--- src/rtl/rejunity_fp4_mul_i8.sv ---
// ---------------------------------------------------------------------------
// rejunity_fp4_mul_i8
//
// Outer-product matrix-multiply tile for a TinyTapeout slot. FP4 (e2m1)
// weights and signed int8 activations stream in one element per clock.
// Every COMPUTE_SLICES cycles the two vectors are complete and their outer
// product is added into an N x N array of 16-bit signed accumulators. On the
// same edge the previous accumulator contents are halved, saturated to int8
// and loaded into an output buffer that shifts out on uo_out, one entry per
// cycle, in row-major order (row = weight index, column = activation index).
//
// FP4 values are kept doubled (0.5 -> 1) so the datapath stays integer; the
// final >>>1 in the readout removes that scaling.
//
// Ports
//   clk      : clock, all state updates on the rising edge
//   rst_n    : synchronous active-low reset
//   ena      : slot-selected flag, unused
//   ui_in    : [3:0] FP4 weight code, [4] zero_acc, [7:5] unused
//   uio_in   : signed int8 activation
//   uo_out   : serial saturated int8 result stream
//   uio_out  : constant 0
//   uio_oe   : constant 0 (all bidirectional pins are inputs)
// ---------------------------------------------------------------------------
module rejunity_fp4_mul_i8 #(
  parameter int COMPUTE_SLICES = 4
) (
  input  logic       clk,
  input  logic       rst_n,
  input  logic       ena,
  input  logic [7:0] ui_in,
  input  logic [7:0] uio_in,
  output logic [7:0] uo_out,
  output logic [7:0] uio_out,
  output logic [7:0] uio_oe
);

  localparam int N  = COMPUTE_SLICES;
  localparam int NN = N * N;
  localparam int CW = $clog2(N);

  // Doubled FP4 magnitude; bit 3 negates, and -0 naturally collapses to 0.
  function automatic logic signed [4:0] fp4_decode(input logic [3:0] code);
    logic signed [4:0] mag;
    case (code[2:0])
      3'd0:    mag = 5'sd0;
      3'd1:    mag = 5'sd1;
      3'd2:    mag = 5'sd2;
      3'd3:    mag = 5'sd3;
      3'd4:    mag = 5'sd4;
      3'd5:    mag = 5'sd6;
      3'd6:    mag = 5'sd8;
      default: mag = 5'sd12;
    endcase
    return code[3] ? -mag : mag;
  endfunction

  // Undo the x2 weight scaling (floor), then clamp to the int8 range.
  function automatic logic [7:0] sat8(input logic signed [15:0] acc);
    logic signed [15:0] half;
    half = acc >>> 1;
    if (half > 16'sd127)       return 8'h7f;
    else if (half < -16'sd128) return 8'h80;
    else                       return half[7:0];
  endfunction

  // Elements 0..N-2 of the current step; element N-1 is used live.
  logic signed [4:0]  w_q   [N-1];
  logic signed [7:0]  a_q   [N-1];
  logic signed [15:0] acc_q [N][N];
  logic        [7:0]  buf_q [NN];
  logic [CW-1:0]      cnt_q, cnt_d;

  logic signed [4:0]  w_live;
  logic signed [7:0]  a_live;
  logic signed [4:0]  w_vec [N];
  logic signed [7:0]  a_vec [N];
  logic signed [15:0] acc_d [N][N];
  logic signed [11:0] prod;
  logic               last;
  logic               zero_acc;

  assign last     = (cnt_q == CW'(N - 1));
  assign zero_acc = ui_in[4];

  // NOTE: every combinational output is assigned before any conditional
  // logic, so no path leaves a value held and no latch is inferred.
  always_comb begin
    w_live = fp4_decode(ui_in[3:0]);
    a_live = $signed(uio_in);
    cnt_d  = last ? '0 : cnt_q + CW'(1);
    prod   = '0;
    for (int k = 0; k < N - 1; k++) begin
      w_vec[k] = w_q[k];
      a_vec[k] = a_q[k];
    end
    w_vec[N-1] = w_live;
    a_vec[N-1] = a_live;
    for (int i = 0; i < N; i++) begin
      for (int j = 0; j < N; j++) begin
        // |12 x -128| = 1536 fits a 12-bit signed product.
        prod        = 12'(w_vec[i]) * 12'(a_vec[j]);
        acc_d[i][j] = zero_acc ? 16'(prod) : acc_q[i][j] + 16'(prod);
      end
    end
  end

  // NOTE: sequential state uses non-blocking assignments so every register
  // samples pre-edge values; the buffer load therefore sees the accumulators
  // before this step's update, which is the intended readout.
  always_ff @(posedge clk) begin
    if (!rst_n) begin
      cnt_q <= '0;
      for (int k = 0; k < N - 1; k++) begin
        w_q[k] <= '0;
        a_q[k] <= '0;
      end
      // NOTE: the accumulator array and output buffer are cleared on reset
      // because a reset must discard all earlier results; this costs reset
      // fan-out to every bit, which is accepted for this small array.
      for (int i = 0; i < N; i++) begin
        for (int j = 0; j < N; j++) begin
          acc_q[i][j] <= '0;
        end
      end
      for (int k = 0; k < NN; k++) begin
        buf_q[k] <= '0;
      end
    end else begin
      cnt_q <= cnt_d;
      for (int k = 0; k < N - 1; k++) begin
        if (cnt_q == CW'(k)) begin
          w_q[k] <= w_live;
          a_q[k] <= a_live;
        end
      end
      if (last) begin
        // Load overrides the shift on the step-completion edge.
        for (int i = 0; i < N; i++) begin
          for (int j = 0; j < N; j++) begin
            buf_q[i*N + j] <= sat8(acc_q[i][j]);
            acc_q[i][j]    <= acc_d[i][j];
          end
        end
      end else begin
        for (int k = 0; k < NN - 1; k++) begin
          buf_q[k] <= buf_q[k+1];
        end
        buf_q[NN-1] <= '0;
      end
    end
  end

  assign uo_out  = buf_q[0];
  assign uio_out = 8'h00;
  assign uio_oe  = 8'h00;

  logic unused_ok;
  assign unused_ok = &{1'b0, ena, ui_in[7:5]};

endmodule

--- config.mk ---
export PLATFORM = asap7
export DESIGN_NAME = rejunity_fp4_mul_i8
export DESIGN_NICKNAME = d
export VERILOG_FILES = /design/src/rtl/rejunity_fp4_mul_i8.sv
export SDC_FILE = /design/constraint.sdc
export NUM_CORES = 2
export LEC_CHECK = 0
export BUFFER_PORTS_ARGS = -buffer_cell BUFx4_ASAP7_75t_R
export CAP_MARGIN = 20
export CORE_MARGIN = 2
export CORE_UTILIZATION = 50
export CORNER = BC
export DETAILED_ROUTE_END_ITERATION = 16
export MAX_ROUTING_LAYER = M5
export PLACE_DENSITY_LB_ADDON = 0.2
export SYNTH_ARGS = -nofsm -noshare
export SYNTH_HDL_FRONTEND = slang
export SYNTH_SLANG_ARGS = --single-unit
--- constraint.sdc ---
# times in ps, capacitances in fF
create_clock -name clk -period 755 [get_ports clk]
set_clock_uncertainty 5 [all_clocks]
set_input_delay 151 -clock clk [delete_from_list [all_inputs] [get_ports clk]]
set_output_delay 151 -clock clk [all_outputs]
set_load 10 [all_outputs]
==> results.toml <==
[yosys]
syn_area_sq_um = 674.5
synth-seq-area-share = 0.1837
ys_warn_count = 1
netlist_top_cells_area = "DFFHQNx1, FAx1, XNOR2x2"
synth_top_area_frac = 0.1837
synth_common_cells = "INVx1, FAx1, DFFHQNx1, BUFx2, NOR2x1"
synth_cell_types = 47
synth_largest_area_cell = "DFFHQNx1"
syn_inst = 5645
ys_seq_elements = 425
syn_avg_cell_area_sq_um = 0.1195
async_flop_share = 0
synthFlopType = "DFFHQNx1"
yosysMostFrequentCell = "INVx1"

[sta]
finalHoldViolCount = 0
worst-slew-pin-transition_ps = 239.2
rsz0062_at_grt = "no"
slew-limit-headroom = 0.2525
slew_violations = 0
max_freq_mhz = 1370
hold_slack_ps = 16.46
setup_viol_count_final = 0
fin_crit_sh = 0.9668
period_minus_slack_ps = 729.9

[critical_path]
critPathMaxFanout = 14
required_ps = 811
cp-end-kind = "flop"
arrival_ps = 786
start_kind = "flop"
reg2regPathDepth = 19
worstSetupPathType = "reg2reg"

[power_and_ir_drop]
powerDensity_nw_per_um2 = 4569
ir_worst_vdd_mv = 2.213
combPwrFrac = 0.462
p_sw_mw = 1.222
p_sw_frac = 0.3844
total_power_mw = 3.178
p_int_mw = 1.956
pwr-share-seq = 0.298
pwr-share-clk = 0.239
p_leak_nw = 509.9

[clocking]
clk_pin_slew_ps = 15
numCtsBuffers = 26
postCtsSetupRepairBufs = 0
ctsHtreeMaxLevel = 1
cts_tree = "done"
clkLatencyLatePin_ps = 85
ctsHoldBuffers = 0
clock-sinks = 425
root_buffer = "BUFx8"
clockBufferDepth = 3
cts_resized = 0

[final_layout]
fin_nets = 6117
fin_util = 0.5204
area_growth_pct = 3.124
drive_above_1_share = 0.3164
n_antenna_cell = 0

[floorplanning]
rows = 135
ios = 43
core-area_sq_um = 1336
initial_core_util = 0.5047
die_w_um = 40.73
die_area_sq_um = 1659
die_height_um = 40.73

[placement]
place_congestion = 0.6718
portBuffers = 22
dp_hpwl_mm = 11.63

[detailed_routing]
totalWireLength_mm = 15.78
drt-vias-per-instance = 7.999
drt_iter0_drc = 1082
drtPass1Iterations = 4
route.antenna.remaining_nets = 0
wl_per_cell_um = 2.663
drc_errors = 0
via_count = 47400

[hold_path]
hold_depth = 1
hp-class = "reg2reg"

[run_status]
run_status = "finished, final reports clean"

[flow_run]
maxCapViolCount = 0

[global_routing]
grt_pass1_wl_mm = 24.01
grt_max_degree = 71
track_usage = 0.1458
grt_pass1_vias = 43381
grt_overflow = 0
-- flip-flops by register name, summed over array words and instances, names as in the netlist --
register	flops
a_q	24
w_q	15
buf_q	128
acc_q	256
cnt_q	2
-- through the flow --
step	std cells	TNS (ps)	area, sq um	setup WS, ps
2_1_floorplan	5660	-43.13	676.5	-14.54
3_3_place_gp	5878	-252.2	683.0	-27.23
3_5_place_dp	5878	-312.2	683.0	-30.16
4_1_cts	5926	0	695.6	35.41
5_1_grt	5926	0	695.6	6.508
6_report	5926	0	695.6	25.06
-- metal layers --
| metal | vias up | global-route usage | wire (um) |
|---|---|---|---|
| M1 | 17085 | - | - |
| M2 | 27387 | 0.2640 | 5731 |
| M3 | 2730 | 0.2328 | 7927 |
| M4 | 198 | 0.02990 | 1791 |
| M5 | 0 | 0.01638 | 331 |
| M6 | 0 | - | 0 |
| M7 | - | - | 0 |
-- placed cells by master, fill, tap and decap left out, drive strengths merged, types with 71 or more instances in the layout --
master    n
FA      530
DFFHQN  425
XNOR2   348
BUF     339
OR2     143
NOR2    392
OAI21   145
MAJ     225
AND2    305
OA21     99
AO32     71
XOR2     90
AO21    369
OA211   175
INV     836
OR4      92
NAND2   296
OR3     155
OAI22   100
AND3    173
-- cells by family (layout without fill, tap and decap cells) --
kind of cell    count (synthesis)  after routing  share of synthesized area
compound gates               1114           1114                     0.1850
xor+xnor                      438            438                     0.1043
flops                         425            425                     0.1837
fa+ha+maj                     755            755                     0.2042
buf+inv                      1252           1180                     0.1003
simple gates                 1660           1660                     0.2224
other cells                     1             16                 0.00006485
-- final timing paths --
kind | from | endpoint | slack, ps
max | w_q[0][14] | acc_q[2][60] | 25
max reg2reg | w_q[0][14] | acc_q[2][60] | 25
min reg2reg | buf_q[0][69] | buf_q[0][61] | 16
min | buf_q[0][69] | buf_q[0][61] | 16
-- area by class of cell --
class	instances	area, sq um
clock buffer	37	10.25
clock inverter	11	2.347
fill	7123	640.9
inverter	830	36.44
multi-input combinational	3967	483.3
sequential	425	123.9
tap	338	9.856
tie	16	0.6998
timing repair buffer	302	28.72
-- power by group through the flow --
stage / Combinational, mW / Clock [mW] / Sequential, mW
after floorplan: 1.29 / 0 / 0.951
after global placement: 1.46 / 0 / 0.977
after detailed placement: 1.47 / 0 / 0.977
after CTS: 1.47 / 0.769 / 0.949
after global routing: 1.53 / 0.794 / 0.949
final: 1.47 / 0.761 / 0.948
-- critical path, stage by stage, from the launching register on --
cell and delay, ps:
DFFHQNx1 39, INVx1 45, AND2x2 29, FAx1 48
FAx1 57, FAx1 57, INVx1 16, FAx1 25
MAJx2 30, MAJx2 23, FAx1 84, FAx1 48
MAJx2 29, MAJx2 19, FAx1 20, FAx1 43
XOR2x2 36, AND2x2 15, XNOR2x2 25, OAI22x1 10
No activity file was read; power rests on OpenSTA's default activity.
